==> config.mk <==
export PLATFORM = ihp-sg13g2
export DESIGN_NAME = ryg_lamp_monitor
export DESIGN_NICKNAME = d
export VERILOG_FILES = /design/src/rtl/ryg_lamp_monitor.sv
export SDC_FILE = /design/constraint.sdc
export NUM_CORES = 1
export LEC_CHECK = 0
export ABC_CLOCK_PERIOD_IN_PS = 2170
export BUFFER_PORTS_ARGS = -buffer_cell sg13g2_buf_2
export CORE_ASPECT_RATIO = 0.9
export CORE_MARGIN = 20
export CORE_UTILIZATION = 45
export DETAILED_ROUTE_END_ITERATION = 6
export PLACE_DENSITY = 0.73
export SKIP_LAST_GASP = 1
export SYNTH_ARGS = -nofsm -noshare
export SYNTH_HDL_FRONTEND = slang
export SYNTH_SLANG_ARGS = --single-unit
==> constraint.sdc <==
create_clock -name clk -period 2.17 [get_ports clk]
set_clock_uncertainty 0.2 [all_clocks]
set_input_delay 0.651 -clock clk [delete_from_list [all_inputs] [get_ports clk]]
set_output_delay 0.651 -clock clk [all_outputs]
set_load 0.005 [all_outputs]
==> src/rtl/ryg_lamp_monitor.sv <==
// ryg_lamp_monitor: checks the RYG FSM requests, drives lamps, flashes yellow on fault.
// Optional macro RYG_FAULT_CLR_EN adds a synchronous fault_clr input.
module ryg_lamp_monitor #(
  parameter int GREEN_LEN  = 6,
  parameter int YELLOW_LEN = 2,
  parameter int FLASH_DIV  = 4
) (
  input  logic       clk,
  input  logic       rst,
`ifdef RYG_FAULT_CLR_EN
  input  logic       fault_clr,
`endif
  input  logic [1:0] r_in,
  input  logic [1:0] y_in,
  input  logic [1:0] g_in,
  output logic [1:0] lamp_r,
  output logic [1:0] lamp_y,
  output logic [1:0] lamp_g,
  output logic [3:0] countdown,
  output logic [1:0] phase,
  output logic       fault,
  output logic [2:0] fault_code
);

  localparam int FC_W = $clog2(FLASH_DIV) + 1;
  localparam logic [3:0] G_LEN = 4'(GREEN_LEN);
  localparam logic [3:0] Y_LEN = 4'(YELLOW_LEN);
  localparam logic [FC_W-1:0] FC_TOP = FC_W'(FLASH_DIV - 1);

  typedef enum logic [1:0] {
    S_INIT,
    S_RUN,
    S_FAULT
  } state_t;

  state_t          state, state_n;
  logic [1:0]      cap_r, cap_y, cap_g;
  logic            cap_vld;
  logic [1:0]      cur, cur_n;
  logic [3:0]      elapsed, el_n;
  logic [3:0]      el_inc, cur_len;
  logic            first, first_n;
  logic            flash, flash_n;
  logic [FC_W-1:0] fcnt, fcnt_n;
  logic [2:0]      code_n;
  logic            legal;
  logic [1:0]      idx;
  logic            err;
  logic [2:0]      err_code;
  logic            clr;
  logic [1:0]      lr_n, ly_n, lg_n, ph_n;
  logic [3:0]      cd_n;
  logic            flt_n;

`ifdef RYG_FAULT_CLR_EN
  assign clr = fault_clr;
`else
  assign clr = 1'b0;
`endif

  function automatic logic [3:0] len_of(input logic [1:0] p);
    return p[0] ? Y_LEN : G_LEN;
  endfunction

  function automatic logic [5:0] pat_of(input logic [1:0] p);
    logic [5:0] v;
    unique case (p)
      2'd0: v = 6'b01_00_10;
      2'd1: v = 6'b01_10_00;
      2'd2: v = 6'b10_00_01;
      2'd3: v = 6'b10_01_00;
    endcase
    return v;
  endfunction

  // cap_vld keeps the cleared capture regs from being judged as all-zero
  always_ff @(posedge clk or negedge rst) begin
    if (!rst) begin
      cap_r   <= '0;
      cap_y   <= '0;
      cap_g   <= '0;
      cap_vld <= 1'b0;
    end else begin
      cap_r   <= r_in;
      cap_y   <= y_in;
      cap_g   <= g_in;
      cap_vld <= 1'b1;
    end
  end

  always_comb begin
    legal = 1'b1;
    idx   = 2'd0;
    case ({cap_r, cap_y, cap_g})
      6'b01_00_10: idx = 2'd0;
      6'b01_10_00: idx = 2'd1;
      6'b10_00_01: idx = 2'd2;
      6'b10_01_00: idx = 2'd3;
      default:     legal = 1'b0;
    endcase
  end

  assign el_inc  = elapsed + 4'd1;
  assign cur_len = len_of(cur);

  always_comb begin
    state_n  = state;
    cur_n    = cur;
    el_n     = elapsed;
    first_n  = first;
    flash_n  = flash;
    fcnt_n   = fcnt;
    code_n   = fault_code;
    err      = 1'b0;
    err_code = 3'd0;
    case (state)
      S_INIT: begin
        if (cap_vld) begin
          if (!legal) begin
            err      = 1'b1;
            err_code = 3'd1;
          end else begin
            state_n = S_RUN;
            cur_n   = idx;
            el_n    = 4'd0;
            first_n = 1'b1;
          end
        end
      end
      S_RUN: begin
        if (!legal) begin
          err      = 1'b1;
          err_code = 3'd1;
        end else if (idx == cur) begin
          if (el_inc == cur_len) begin
            err      = 1'b1;
            err_code = 3'd3;
          end else begin
            el_n = el_inc;
          end
        end else if (idx == 2'(cur + 2'd1)) begin
          if (!first && el_inc != cur_len) begin
            err      = 1'b1;
            err_code = 3'd4;
          end else begin
            cur_n   = idx;
            el_n    = 4'd0;
            first_n = 1'b0;
          end
        end else begin
          err      = 1'b1;
          err_code = 3'd2;
        end
      end
      S_FAULT: begin
        if (clr) begin
          state_n = S_INIT;
          code_n  = 3'd0;
          cur_n   = 2'd0;
          el_n    = 4'd0;
          first_n = 1'b0;
          flash_n = 1'b0;
          fcnt_n  = '0;
        end else if (fcnt == FC_TOP) begin
          fcnt_n  = '0;
          flash_n = ~flash;
        end else begin
          fcnt_n = fcnt + 1'b1;
        end
      end
      default: state_n = S_INIT;
    endcase
    if (err) begin
      state_n = S_FAULT;
      code_n  = err_code;
      flash_n = 1'b1;
      fcnt_n  = '0;
    end
  end

  always_comb begin
    {lr_n, ly_n, lg_n} = 6'b11_00_00;
    cd_n  = 4'd0;
    ph_n  = 2'd0;
    flt_n = 1'b0;
    case (state_n)
      S_RUN: begin
        {lr_n, ly_n, lg_n} = pat_of(cur_n);
        cd_n = len_of(cur_n) - el_n;
        ph_n = cur_n;
      end
      S_FAULT: begin
        {lr_n, ly_n, lg_n} = {2'b00, flash_n, flash_n, 2'b00};
        flt_n = 1'b1;
      end
      default: ;
    endcase
  end

  always_ff @(posedge clk or negedge rst) begin
    if (!rst) begin
      state      <= S_INIT;
      cur        <= 2'd0;
      elapsed    <= 4'd0;
      first      <= 1'b0;
      flash      <= 1'b0;
      fcnt       <= '0;
      fault_code <= 3'd0;
      fault      <= 1'b0;
      lamp_r     <= 2'b11;
      lamp_y     <= 2'b00;
      lamp_g     <= 2'b00;
      countdown  <= 4'd0;
      phase      <= 2'd0;
    end else begin
      state      <= state_n;
      cur        <= cur_n;
      elapsed    <= el_n;
      first      <= first_n;
      flash      <= flash_n;
      fcnt       <= fcnt_n;
      fault_code <= code_n;
      fault      <= flt_n;
      lamp_r     <= lr_n;
      lamp_y     <= ly_n;
      lamp_g     <= lg_n;
      countdown  <= cd_n;
      phase      <= ph_n;
    end
  end

endmodule

Word-level counts from Yosys, hierarchy flattened:

Index checks and enable logic that the tools add are counted.

* input port bits: 8
* memories: 0
* bits in writable memories: 0
* register bits after elaboration: 36
* logic and storage cells: 113
* memory bits (read-only): 0
* latch bits: 0
* output and inout bits: 16

* order comparisons: 0
* equal/unequal tests: 22
* reduce and logical (&&, ||, !) cells: 9
* multipliers: 0
* div/mod/pow operators: 0
* add/sub/neg operators: 4
* bitwise logic cells: 1
* mux-type cells: 60
* shift-type cells: 0

Operator list (number)
* 4-bit 2-to-1 mux: 8
* 3-bit 2-to-1 mux: 10
* 2-bit 2-to-1 mux: 12
* 6-bit case mux with 4 select lines: 1
* 1-bit 2-to-1 mux: 20
* 2-bit case mux with 2 select lines: 4
* 6-bit by 5-bit equality test with 1-bit output, second input constant: 2
* 6-bit equality test, second input constant: 2
* 2-bit != test, second input constant: 6
* 2-bit equality test, second input constant: 4
* 4-bit case mux with 2 select lines: 1
* 7-bit AND reduction: 1
* 2-bit by 1-bit equality test with 1-bit output, second input constant: 3
* 2-bit case mux with 3 select lines: 1
* 3-bit case mux with 2 select lines: 1
* 4-bit by 1-bit adder with 4-bit output, second input constant: 1
* 2-bit equality test: 2
* 4-bit by 3-bit equality test with 1-bit output: 1
* 2-bit logical NOT: 2
* 4-bit by 3-bit != test with 1-bit output: 1
* 1-bit case mux with 2 select lines: 2
* 2-bit nonzero test: 2
* 4-bit OR reduction: 1
* 3-bit by 4-bit subtractor with 4-bit output: 1
* other kinds (7): 7

Longest topological paths before layout:

Gate-level depths: netlist of the first run.

* depth in word-level cells: 11
* mapped depth: 12
* gate-level depth less buffers: 10

Worst setup path before layout of the first run:

No wires, ideal clock.

* kind: flip-flop to flip-flop
* from: register cap_y[0]
* to: register countdown[3]
* buffers on the path: 0
* data required time: 1849 ps
* slack: 286 ps
* setup time: 121 ps
* clock period less this slack: 1884 ps
* cell stages (with the launch flop): 11
* arrival time: 1563 ps
* cell sequence: dfrbpq_1 > nor2b_1 > a22oi_1 > nand2b_2 > a221oi_1 > a21oi_1 > a221oi_1 > nor2_1 > o21ai_1 > xor2_1 > nor2_1

* word-level cells in the longest chain between the ends: 10
* elaborated cells between the ends (all ways): 36
* those cells by class: 1 x add/sub; 7 x eq/ne; 27 x mux; 1 x reduce/logical

RTL lines
* start: declaration: RTL line 37 `logic [1:0] cap_r, cap_y, cap_g;`
* start signal: assignment: RTL line 85 `cap_y <= y_in;`
* 6-bit equality test / 6-bit by 5-bit equality test with 1-bit output (equally long branches): RTL line 94 `case ({cap_r, cap_y, cap_g})`
* 2-bit case mux with 3 select lines: RTL line 94
* 2-bit equality test / 2-bit 2-to-1 mux (equally long branches): RTL line 141, 142
* 2-bit 2-to-1 mux / 1-bit 2-to-1 mux (equally long branches): RTL line 141 `end else if (idx == 2'(cur + 2'd1)) begin`
* 2-bit 2-to-1 mux / 1-bit 2-to-1 mux (equally long branches): RTL line 134 `end else if (idx == cur) begin`
* 2-bit 2-to-1 mux / 1-bit 2-to-1 mux (equally long branches): RTL line 131 `if (!legal) begin`
* 2-bit case mux with 2 select lines / 1-bit case mux with 2 select lines (equally long branches): RTL line 116 `case (state)`
* 3-bit 2-to-1 mux / 2-bit 2-to-1 mux (equally long branches): RTL line 62, 173
* 3-bit by 4-bit subtractor with 4-bit output / 2-bit by 1-bit equality test with 1-bit output (equally long branches): RTL line 189, 186
* 4-bit 2-to-1 mux (*): RTL line 186 `case (state_n)`
* via cd_n[3]: RTL line 52 `logic [3:0] cd_n;`
* end signal: assignment: RTL line 227 `countdown <= cd_n;`
* end: declaration: RTL line 19 `output logic [3:0] countdown,`

Mark *: on every way through the listed nets, which the timed path passes. The rest lies on a longest branch.
A chain may end at the register's enable or synchronous reset.

Worst setup path after layout of the first run:

* from: register cap_r[1]
* to: register lamp_y[0]

* word-level cells in the longest chain between the ends: 10
* elaborated cells between the ends (all ways): 35
* those cells by class: 11 x eq/ne; 22 x mux; 2 x reduce/logical

RTL lines
* start: declaration: RTL line 37
* start signal: assignment: RTL line 84 `cap_r <= r_in;`
* 6-bit equality test / 6-bit by 5-bit equality test with 1-bit output (equally long branches): RTL line 94
* 2-bit case mux with 3 select lines: RTL line 94
* 2-bit equality test / 2-bit 2-to-1 mux (equally long branches): RTL line 141, 142
* 2-bit 2-to-1 mux / 1-bit 2-to-1 mux (equally long branches): RTL line 141
* 2-bit 2-to-1 mux / 1-bit 2-to-1 mux (equally long branches): RTL line 134
* 2-bit 2-to-1 mux / 1-bit 2-to-1 mux (equally long branches): RTL line 131
* 2-bit case mux with 2 select lines / 1-bit case mux with 2 select lines (equally long branches): RTL line 116
* 2-bit equality test (tied with other cells): RTL line 67 `unique case (p)`
* 6-bit case mux with 4 select lines (tied with other cells): RTL line 67
* 2-bit case mux with 2 select lines (*): RTL line 186
* via ly_n[0]: RTL line 51 `logic [1:0] lr_n, ly_n, lg_n, ph_n;`
* end signal: assignment: RTL line 225 `lamp_y <= ly_n;`
* end: declaration: RTL line 17 `output logic [1:0] lamp_y,`

Marks and branches as above.

==> impl_metrics.py, run 1 <==
metrics = {
    "status": {
        "run_status": "finished, final reports clean",
    },
    "finish": {
        "final_nets": 253,
        "most_common_library_cell_in_the_layout_ignoring_fill_and_taps": "dfrbpq_1",
        "total_non_filler_cell_area_in_the_finished_layout_um2": 3740,
        "n_antenna_cell": 0,
        "area_growth_pct": 15.7,
        "layout_common_cells": "35 x dfrbpq_1, 27 x buf_2, 22 x nor2_1",
        "post_route_cells_drive_above_1_share": 0.169,
    },
    "setup_path": {
        "crit-reg2reg-launch": "cap_r[1]",
        "worst_r2r_path_depth": 12,
        "critPathCaptureType": "flip-flop",
        "critPathArrivalTime_ns": 1.93,
        "r2r_end": "lamp_y[0]",
        "timing.setup.critical_path_class": "reg2reg",
        "timing.critical_path.slowest_cell_delay_ns": 0.19,
        "setup.worst_path.start_class": "flip-flop",
        "required_ns": 2.07,
        "reg2reg_setup_slack_ns": 0.15,
        "crit_chain": "nor2b_2 -> nand3_1 -> xor2_1 -> buf_2 -> a21oi_1 -> nor4_2 -> buf_2 -> nand2_1 -> a22oi_1 -> o21ai_1 -> a21o_1 -> a21o_1",
        "critical_path_peak_fanout": 6,
        "critical_path.slowest_cell": "dfrbpq_1",
    },
    "global_routing": {
        "grt_max_degree": 9,
        "gr_ovfl_total": 0,
        "grt_pass1_wl_um": 8760,
        "number_of_antenna_violations_at_the_first_check_in_global_routing": 0,
        "track_usage": 0.0511,
        "number_of_global_route_vias_before_repair": 1481,
    },
    "route": {
        "routed_via_density": 5.77,
        "drt-initial-drc-count": 64,
        "wl_per_cell_um": 21.4,
        "num_vias": 1432,
        "final_antenna_net_count": 0,
        "remaining_drc_errors": 0,
        "detailedRoute.firstPassIterationCount": 5,
        "finalWirelength_um": 5320,
    },
    "synthesis": {
        "post_synth_num_cell_types": 32,
        "syn-mean-instance-area_um2": 16.7,
        "synth_area_um2": 3230,
        "yosys_top_cell_by_area": "dfrbpq_1",
        "postSynthRegisterBits": 35,
        "synthesis.nets": 201,
        "synthTopCellsByArea": "dfrbpq_1 53%, nor2_1 4.9%, o21ai_1 4.5%",
        "ys.warnings.count": 1,
        "syn-instance-count": 193,
        "synth_top_cell_area_share": 0.531,
        "synth_sequential_area_ratio": 0.531,
        "synthFlopType": "dfrbpq_1",
    },
    "power": {
        "leakage_nw": 201,
        "peakVddDrop_v": 0.00298,
        "power_density_nw_per_um2": 425,
    },
    "placed_design": {
        "buffer_ports.inserted": 23,
        "finalWeightedCongestion": 0.484,
        "placement.cell_area_um2": 3520,
        "detailedPlace.worstSlack_ns": 0.0843,
        "hpwlAfterDp_um": 4140,
    },
    "clocking": {
        "clk_transition_reported_paths_ns": 0.04,
        "cts_h_tree_depth": 3,
        "cts.sinks": 35,
        "cts_made_buffers": 9,
        "root_buf_cell": "buf_4",
        "clkLatencyLatePin_ns": 0.22,
        "cts-root-to-sink-buffers": 2,
        "cts_tree": "built",
    },
    "floorplan": {
        "ios": 24,
        "initial_utilization": 0.481,
        "floorplan.die.width_um": 129,
        "dieHeight_um": 120,
        "num_tap_cells": 0,
        "die_area_um2": 15600,
        "floorplan.rows": 20,
        "design.core.area_um2": 6710,
    },
    "worst_hold_path": {
        "hold_class": "reg2reg",
        "holdCritStartpoint": "fcnt[2]",
        "hold_path_end": "fcnt[2]",
        "hold_depth": 2,
    },
    "sta": {
        "min_period_over_period": 0.932,
        "number_of_max_fanout_violations_in_the_final_report": 0,
        "fmaxAchievable_mhz": 494,
        "max_slew.worst_pin.slew_ns": 0.256,
        "fin_hold_ws_ns": 0.0854,
        "fin_crit_ns": 2.02,
        "relative_max_transition_margin": 0.898,
        "fin_setup_tns_ns": 0,
        "timing_hold_violations_final": 0,
        "slew_viol_final": 0,
        "setup_violations": 0,
        "final_worst_slack_ns": 0.147,
    },
    "run": {
        "max_cap_violations": 0,
    },
}
metal layers:
layer | track usage | routed length [µm] | part of all wire | vias up
Metal5 | 0 | 0 | 0 | -
Metal2 | 0.126 | 2980 | 0.56 | 623
Metal1 | - | - | - | 788
Metal3 | 0.0826 | 2260 | 0.42 | 21
Metal4 | 0.000303 | 84 | 0.016 | 0
stage by stage:
| stage | instances | utilization | power [mW] |
|---|---|---|---|
| finish | 248 | 0.556 | 1.59 |
| global route | 248 | 0.556 | 1.67 |
| CTS | 242 | 0.548 | 1.59 |
| detailed placement | 228 | 0.524 | 1.28 |
| global placement | 228 | 0.524 | 1.28 |
| floorplan | 193 | - | 1.19 |
repair_timing:
action	CTS	global route
gates resized for setup	0	2
hold buffers	0	0
setup buffers	0	6
setup endpoints to repair	0	11
worst max-delay path, delay by kind of cell (launching register included):
family,cells,cell delay (ns)
AO/OA/AOI/OAI,5,0.57
XOR/XNOR,1,0.16
buffers and inverters,2,0.26
flip-flops,1,0.19
AND/OR/NAND/NOR,4,0.55
flip-flops by register name, summed over array words and instances (netlist names), 2 cells and up:
register,cells
fault_code,3
cap_g,2
lamp_r,2
fcnt,3
countdown,4
elapsed,4
cap_y,2
cur,2
state,2
cap_r,2
lamp_y,2
lamp_g,2
phase,2
power breakdown:
| part | switching, mW | internal, mW | total [mW] |
|---|---|---|---|
| sequential | 0.0396 | 0.967 | 1.01 |
| combinational | 0.138 | 0.141 | 0.279 |
| clock | 0.145 | 0.159 | 0.303 |
area by class of cell:
cell class | count | area, µm²
clock inverter | 5 | 27.2
inverter | 10 | 54.4
tie | 1 | 7.26
fill | 390 | 2980
timing repair buffer | 45 | 376
sequential | 35 | 1710
clock buffer | 9 | 131
multi-input combinational | 143 | 1430
worst max-delay path by stage:
stage | start | to | slack (ns) | depth (start not counted)
2_1_floorplan | cap_y[0] | countdown[3] | 0.29 | 10
3_5_place_dp | cap_y[0] | lamp_y[0] | 0.08 | 11
6_report | cap_r[1] | lamp_y[0] | 0.15 | 12
5_1_grt | cap_r[1] | lamp_y[0] | -0.01 | 12
3_3_place_gp | cap_g[0] | lamp_y[0] | 0.10 | 11
4_1_cts | cap_y[0] | lamp_y[0] | 0.08 | 11
synth_stat cells, types with 4 or more instances:
| library cell | number |
|---|---|
| dfrbpq_1 | 35 |
| nor2_1 | 22 |
| o21ai_1 | 16 |
| nand2_1 | 15 |
| nor2b_1 | 13 |
| inv_1 | 10 |
| a21oi_1 | 8 |
| nand3_1 | 8 |
| xnor2_1 | 7 |
| a21o_1 | 6 |
| and2_1 | 5 |
| xor2_1 | 5 |
| a221oi_1 | 4 |
| a22oi_1 | 4 |
| nand2b_1 | 4 |
| or2_1 | 4 |
kinds of logic after synthesis:
kind of cell,synth area share
multiplexers,0.00562
flip-flops,0.531
XOR/XNOR,0.0539
AND/OR/NAND/NOR,0.252
AO/OA/AOI/OAI,0.127
other,0.00225
buffers and inverters,0.0287
No activity file was read; power rests on OpenSTA's default activity.
==> run 2, diff against run 1 <==
- ABC_AREA: default -> 1
==> impl_metrics.py, run 2 <==
metrics = {
    "synthesis": {
        "synthTopCellsByArea": "dfrbpq_1 55%, nand2_1 7.5%, inv_1 5.6%",
        "yosys_top_cell_by_area": "dfrbpq_1",
        "ys.warnings.count": 1,
        "synth_area_um2": 3110,
        "netlist_top_cells_count": "35 x dfrbpq_1, 32 x inv_1, 32 x nand2_1",
        "postSynthRegisterBits": 35,
        "synth_sequential_area_ratio": 0.552,
        "syn-mean-instance-area_um2": 15.5,
        "synthesis.nets": 209,
        "syn-instance-count": 201,
        "synth_top_cell_area_share": 0.552,
        "synth_most_common_cell": "dfrbpq_1",
        "synthFlopType": "dfrbpq_1",
        "post_synth_num_cell_types": 25,
    },
    "run": {
        "max_cap_violations": 0,
    },
    "route": {
        "wl_per_cell_um": 20.5,
        "finalWirelength_um": 5010,
        "final_antenna_net_count": 0,
        "num_vias": 1335,
        "remaining_drc_errors": 0,
        "routed_via_density": 5.45,
        "detailedRoute.firstPassIterationCount": 4,
        "drt-initial-drc-count": 79,
    },
    "clocking": {
        "cts_tree": "built",
        "cts_h_tree_depth": 3,
        "clk_transition_reported_paths_ns": 0.04,
        "cts.sinks": 35,
        "post-cts-setup-buffers": 0,
        "cts_hold_buffers": 0,
        "root_buf_cell": "buf_4",
        "postCtsResizedCells": 0,
        "clkLatencyLatePin_ns": 0.23,
        "cts-root-to-sink-buffers": 2,
        "cts_made_buffers": 9,
    },
    "power": {
        "leakage_nw": 206,
        "comb_power_share": 0.207,
        "power_density_nw_per_um2": 492,
        "swShare": 0.234,
        "internal_power_mw": 1.33,
        "peakVddDrop_v": 0.00215,
        "power_switching_mw": 0.406,
        "p_clk_frac": 0.181,
        "seq_power_share": 0.612,
    },
    "global_routing": {
        "track_usage": 0.0516,
        "number_of_antenna_violations_at_the_first_check_in_global_routing": 0,
        "gr_ovfl_total": 0,
        "number_of_global_route_vias_before_repair": 1404,
        "grt_max_degree": 9,
        "grt_pass1_wl_um": 8510,
    },
    "sta": {
        "timing_hold_violations_final": 0,
        "fin_setup_tns_ns": 0,
        "fmaxAchievable_mhz": 519,
        "grt_setup_unrepaired": "no",
        "fin_crit_ns": 1.93,
        "max_slew.worst_pin.slew_ns": 0.291,
        "relative_max_transition_margin": 0.884,
        "fin_hold_ws_ns": 0.0826,
        "number_of_max_fanout_violations_in_the_final_report": 0,
        "slew_viol_final": 0,
        "setup_violations": 0,
        "min_period_over_period": 0.888,
    },
    "floorplan": {
        "design.core.area_um2": 6600,
        "dieHeight_um": 119,
        "die_area_um2": 15200,
        "num_tap_cells": 0,
        "ios": 24,
        "initial_utilization": 0.470,
        "floorplan.rows": 20,
        "floorplan.die.width_um": 128,
    },
    "placed_design": {
        "hpwlAfterDp_um": 3780,
        "buffer_ports.inserted": 23,
        "finalWeightedCongestion": 0.470,
        "placement.cell_area_um2": 3370,
    },
    "finish": {
        "most_common_library_cell_in_the_layout_ignoring_fill_and_taps": "inv_1",
        "final_nets": 250,
        "top_regs": "countdown (4), elapsed (4)",
        "total_non_filler_cell_area_in_the_finished_layout_um2": 3520,
        "post_route_cells_drive_above_1_share": 0.216,
        "fill_cell_total_of_the_finished_layout": 391,
        "area_growth_pct": 13.4,
        "n_antenna_cell": 0,
        "layout_common_cells": "37 x inv_1, 35 x dfrbpq_1, 32 x nand2_1",
        "finalCoreUtilization": 0.534,
    },
    "status": {
        "run_status": "finished, final reports clean",
    },
    "setup_path": {
        "crit_top_cell": "nand2_1",
        "critical_path.n_buffers_inverters": 1,
        "critPathCaptureType": "flip-flop",
        "timing.critical_path.slowest_cell_delay_ns": 0.29,
        "setup.worst_path.start_class": "flip-flop",
        "crit_chain": "inv_1 -> a21oi_1 -> nand2_1 -> nand2_1 -> nand4_1 -> nand2_1 -> o21ai_1 -> nand2_1 -> nand2_2 -> nor2_2 -> nand2b_1 -> nor2b_1 -> nor3_1",
        "critical_path_peak_fanout": 7,
        "critical_path.slowest_cell": "nand4_1",
        "required_ns": 2.07,
        "critPathArrivalTime_ns": 1.82,
        "crit_family": "simple AND/OR/NAND/NOR gates",
        "timing.setup.critical_path_class": "reg2reg",
    },
    "worst_hold_path": {
        "hold_class": "reg2reg",
    },
}
run 2: stage by stage:
| step | instances | power [mW] | setup slack, ns |
|---|---|---|---|
| 2_1_floorplan | 201 | 1.31 | 0.544 |
| 3_3_place_gp | 231 | 1.41 | 0.318 |
| 3_5_place_dp | 231 | 1.43 | 0.262 |
| 4_1_cts | 245 | 1.74 | 0.234 |
| 5_1_grt | 245 | 1.82 | 0.0487 |
| 6_report | 245 | 1.73 | 0.242 |
run 2: power by group through the flow:
stage | registers [mW] | clock network, mW | logic (mW)
6_report | 1.06 | 0.313 | 0.359
3_3_place_gp | 1.07 | 0 | 0.346
2_1_floorplan | 1.06 | 0 | 0.251
5_1_grt | 1.07 | 0.346 | 0.410
3_5_place_dp | 1.07 | 0 | 0.356
4_1_cts | 1.06 | 0.320 | 0.363
run 2: cell families (layout without fill, tap and decap cells):
| family | Yosys count | after routing | synth area share |
|---|---|---|---|
| AND/OR/NAND/NOR | 98 | 98 | 0.272 |
| AO/OA/AOI/OAI | 24 | 24 | 0.0753 |
| flip-flops | 35 | 35 | 0.552 |
| other | 1 | 1 | 0.00234 |
| buffers and inverters | 36 | 80 | 0.0654 |
| XOR/XNOR | 7 | 7 | 0.0327 |
run 2: area by class of cell:
type / count / area, µm² / share of cell area
flip-flops and latches: 35 / 1710 / 0.487
clock inverters: 5 / 27.2 / 0.00772
clock buffers: 9 / 131 / 0.0371
inverters: 35 / 196 / 0.0556
tie cells: 1 / 7.26 / 0.00206
repair buffers: 31 / 267 / 0.0757
multi-input cells: 129 / 1180 / 0.335
run 2: routing by layer:
layer,global-route usage,routed length [µm],up-vias
Metal5,0,0,-
Metal4,0,108,0
Metal3,0.0745,2050,20
Metal2,0.140,2850,571
Metal1,-,-,744
run 2: tightest hold or removal path, cell delays in order (launching register included):
cell,delay [ns]
dfrbpq_1,0.17
inv_1,0.04
nor3_1,0.04
run 2: worst paths after layout:
path	start	end	slack (ns)	cells past startpoint
setup / recovery	cur[0]	countdown[2]	0.24	13
hold reg to reg	fcnt[2]	fcnt[2]	0.08	2
max in group asynchronous	rst	fcnt[2]	1.05	2
setup reg to reg	cur[0]	countdown[2]	0.24	13
hold / removal	fcnt[2]	fcnt[2]	0.08	2
min in group asynchronous	rst	cur[0]	0.58	2
==> run 3, diff against run 2 <==
- CORE_ASPECT_RATIO: 0.9 -> 0.75
==> impl_metrics.py, run 3 (synthesis gave the netlist of run 2 again) <==
metrics = {
    "status": {
        "run_status": "finished, final reports clean",
    },
    "power": {
        "peakVddDrop_v": 0.00369,
        "seq_power_share": 0.614,
        "leakage_nw": 200,
        "comb_power_share": 0.204,
        "swShare": 0.232,
        "power_density_nw_per_um2": 491,
        "power_switching_mw": 0.402,
        "internal_power_mw": 1.33,
        "p_clk_frac": 0.182,
    },
    "clocking": {
        "root_buf_cell": "buf_4",
        "clk_transition_reported_paths_ns": 0.04,
        "cts-root-to-sink-buffers": 2,
        "clkLatencyLatePin_ns": 0.23,
        "cts_made_buffers": 9,
        "cts_tree": "built",
        "cts_hold_buffers": 0,
        "postCtsResizedCells": 0,
        "cts.sinks": 35,
        "post-cts-setup-buffers": 0,
        "cts_h_tree_depth": 3,
    },
    "run": {
        "max_cap_violations": 0,
    },
    "route": {
        "topRoutingLayerUsed": "Metal5",
        "finalWirelength_um": 5100,
        "num_vias": 1334,
        "metal4WireLength_um": 41,
        "remaining_drc_errors": 0,
        "wl_metal2_um": 2610,
        "dr_wl_metal3_um": 2450,
        "detailedRoute.firstPassIterationCount": 4,
        "drt-initial-drc-count": 103,
        "wl_per_cell_um": 20.9,
        "final_antenna_net_count": 0,
        "routed_via_density": 5.47,
    },
    "finish": {
        "final_nets": 249,
        "post_route_cells_drive_above_1_share": 0.221,
        "total_non_filler_cell_area_in_the_finished_layout_um2": 3520,
        "top_regs": "countdown (4), elapsed (4)",
        "most_common_library_cell_in_the_layout_ignoring_fill_and_taps": "inv_1",
        "finalCoreUtilization": 0.542,
        "n_antenna_cell": 0,
        "area_growth_pct": 13.4,
        "instances_no_fill": 244,
        "layout_common_cells": "37 x inv_1, 35 x dfrbpq_1, 32 x nand2_1",
    },
    "setup_path": {
        "timing.critical_path.slowest_cell_delay_ns": 0.31,
        "crit_chain": "inv_1 -> nor2_2 -> nand3_1 -> nand2_2 -> inv_2 -> nand2_2 -> nand4_1 -> nand2_1 -> o21ai_1 -> nand2_1 -> nand2_2 -> nor2_2 -> nand2b_1 -> nor2b_1 -> nor3_1",
        "timing.setup.critical_path_class": "reg2reg",
        "critical_path_peak_fanout": 8,
        "critPathCaptureType": "flip-flop",
        "critical_path.slowest_cell": "nand4_1",
        "crit_top_cell": "nand2_2",
        "critPathArrivalTime_ns": 1.86,
        "required_ns": 2.07,
        "setup.worst_path.start_class": "flip-flop",
    },
    "sta": {
        "slew_viol_final": 0,
        "min_period_over_period": 0.903,
        "grt_setup_unrepaired": "no",
        "number_of_max_fanout_violations_in_the_final_report": 0,
        "fin_crit_ns": 1.96,
        "fin_hold_ws_ns": 0.0841,
        "fmaxAchievable_mhz": 511,
        "relative_max_transition_margin": 0.876,
        "max_slew.worst_pin.slew_ns": 0.312,
        "timing_hold_violations_final": 0,
        "fin_setup_tns_ns": 0,
        "setup_violations": 0,
    },
    "floorplan": {
        "die_area_um2": 15200,
        "dieHeight_um": 112,
        "floorplan.die.width_um": 136,
        "floorplan.rows": 18,
        "ios": 24,
        "initial_utilization": 0.478,
        "num_tap_cells": 0,
        "design.core.area_um2": 6500,
    },
    "global_routing": {
        "grt_max_degree": 9,
        "track_usage": 0.0530,
        "number_of_global_route_vias_before_repair": 1453,
        "number_of_antenna_violations_at_the_first_check_in_global_routing": 0,
        "gr_ovfl_total": 0,
        "grt_pass1_wl_um": 8640,
    },
    "worst_hold_path": {
        "hold_class": "reg2reg",
    },
    "placed_design": {
        "finalWeightedCongestion": 0.483,
        "placement.cell_area_um2": 3370,
        "buffer_ports.inserted": 23,
        "dpl.cell_count": 230,
        "hpwlAfterDp_um": 3850,
    },
}
run 3: cell count changes in the layout (fill, tap and decap cells not counted), sizes merged:
cell  previous run  this run
buf             40        39
run 3: metrics by stage:
stage / power (mW) / setup slack, ns
after global placement: 1.42 / 0.260
after floorplan: 1.31 / 0.544
after detailed placement: 1.42 / 0.209
after CTS: 1.74 / 0.209
final: 1.73 / 0.211
after global routing: 1.83 / 0.0130
run 3: worst max-delay path, delay by kind of cell (launching register included):
| family | cells | cell delay (ns) |
|---|---|---|
| AO/OA/AOI/OAI | 1 | 0.06 |
| buffers and inverters | 2 | 0.11 |
| flip-flops | 1 | 0.20 |
| AND/OR/NAND/NOR | 12 | 1.26 |
run 3: final timing paths:
kind | end | startpoint | slack [ns] | cells past startpoint
max | countdown[2] | cap_y[0] | 0.21 | 15
min | fcnt[2] | fcnt[2] | 0.08 | 2
max reg2reg | countdown[2] | cap_y[0] | 0.21 | 15
min reg2reg | fcnt[2] | fcnt[2] | 0.08 | 2
max in group asynchronous | phase[1] | rst | 0.93 | 3
min in group asynchronous | cap_y[1] | rst | 0.43 | 1
run 3: power by group through the flow:
stage          Clock [mW]  Combinational [mW]  Sequential [mW]
2_1_floorplan           0               0.251             1.06
3_3_place_gp            0               0.349             1.07
3_5_place_dp            0               0.351             1.07
4_1_cts             0.326               0.357             1.06
5_1_grt             0.352               0.405             1.07
6_report            0.315               0.353             1.06
run 3: final cells by class:
type | count | area (µm²)
clock buffers | 9 | 131
clock inverters | 5 | 27.2
fillers | 383 | 2980
inverters | 35 | 196
multi-input cells | 129 | 1180
flip-flops and latches | 35 | 1710
tie cells | 1 | 7.26
repair buffers | 30 | 267
run 3: layer usage:
layer / up-vias / global-route usage
Metal1: 743 / -
Metal3: 18 / 0.0935
Metal4: 2 / 0
Metal2: 571 / 0.121
Metal5: - / 0
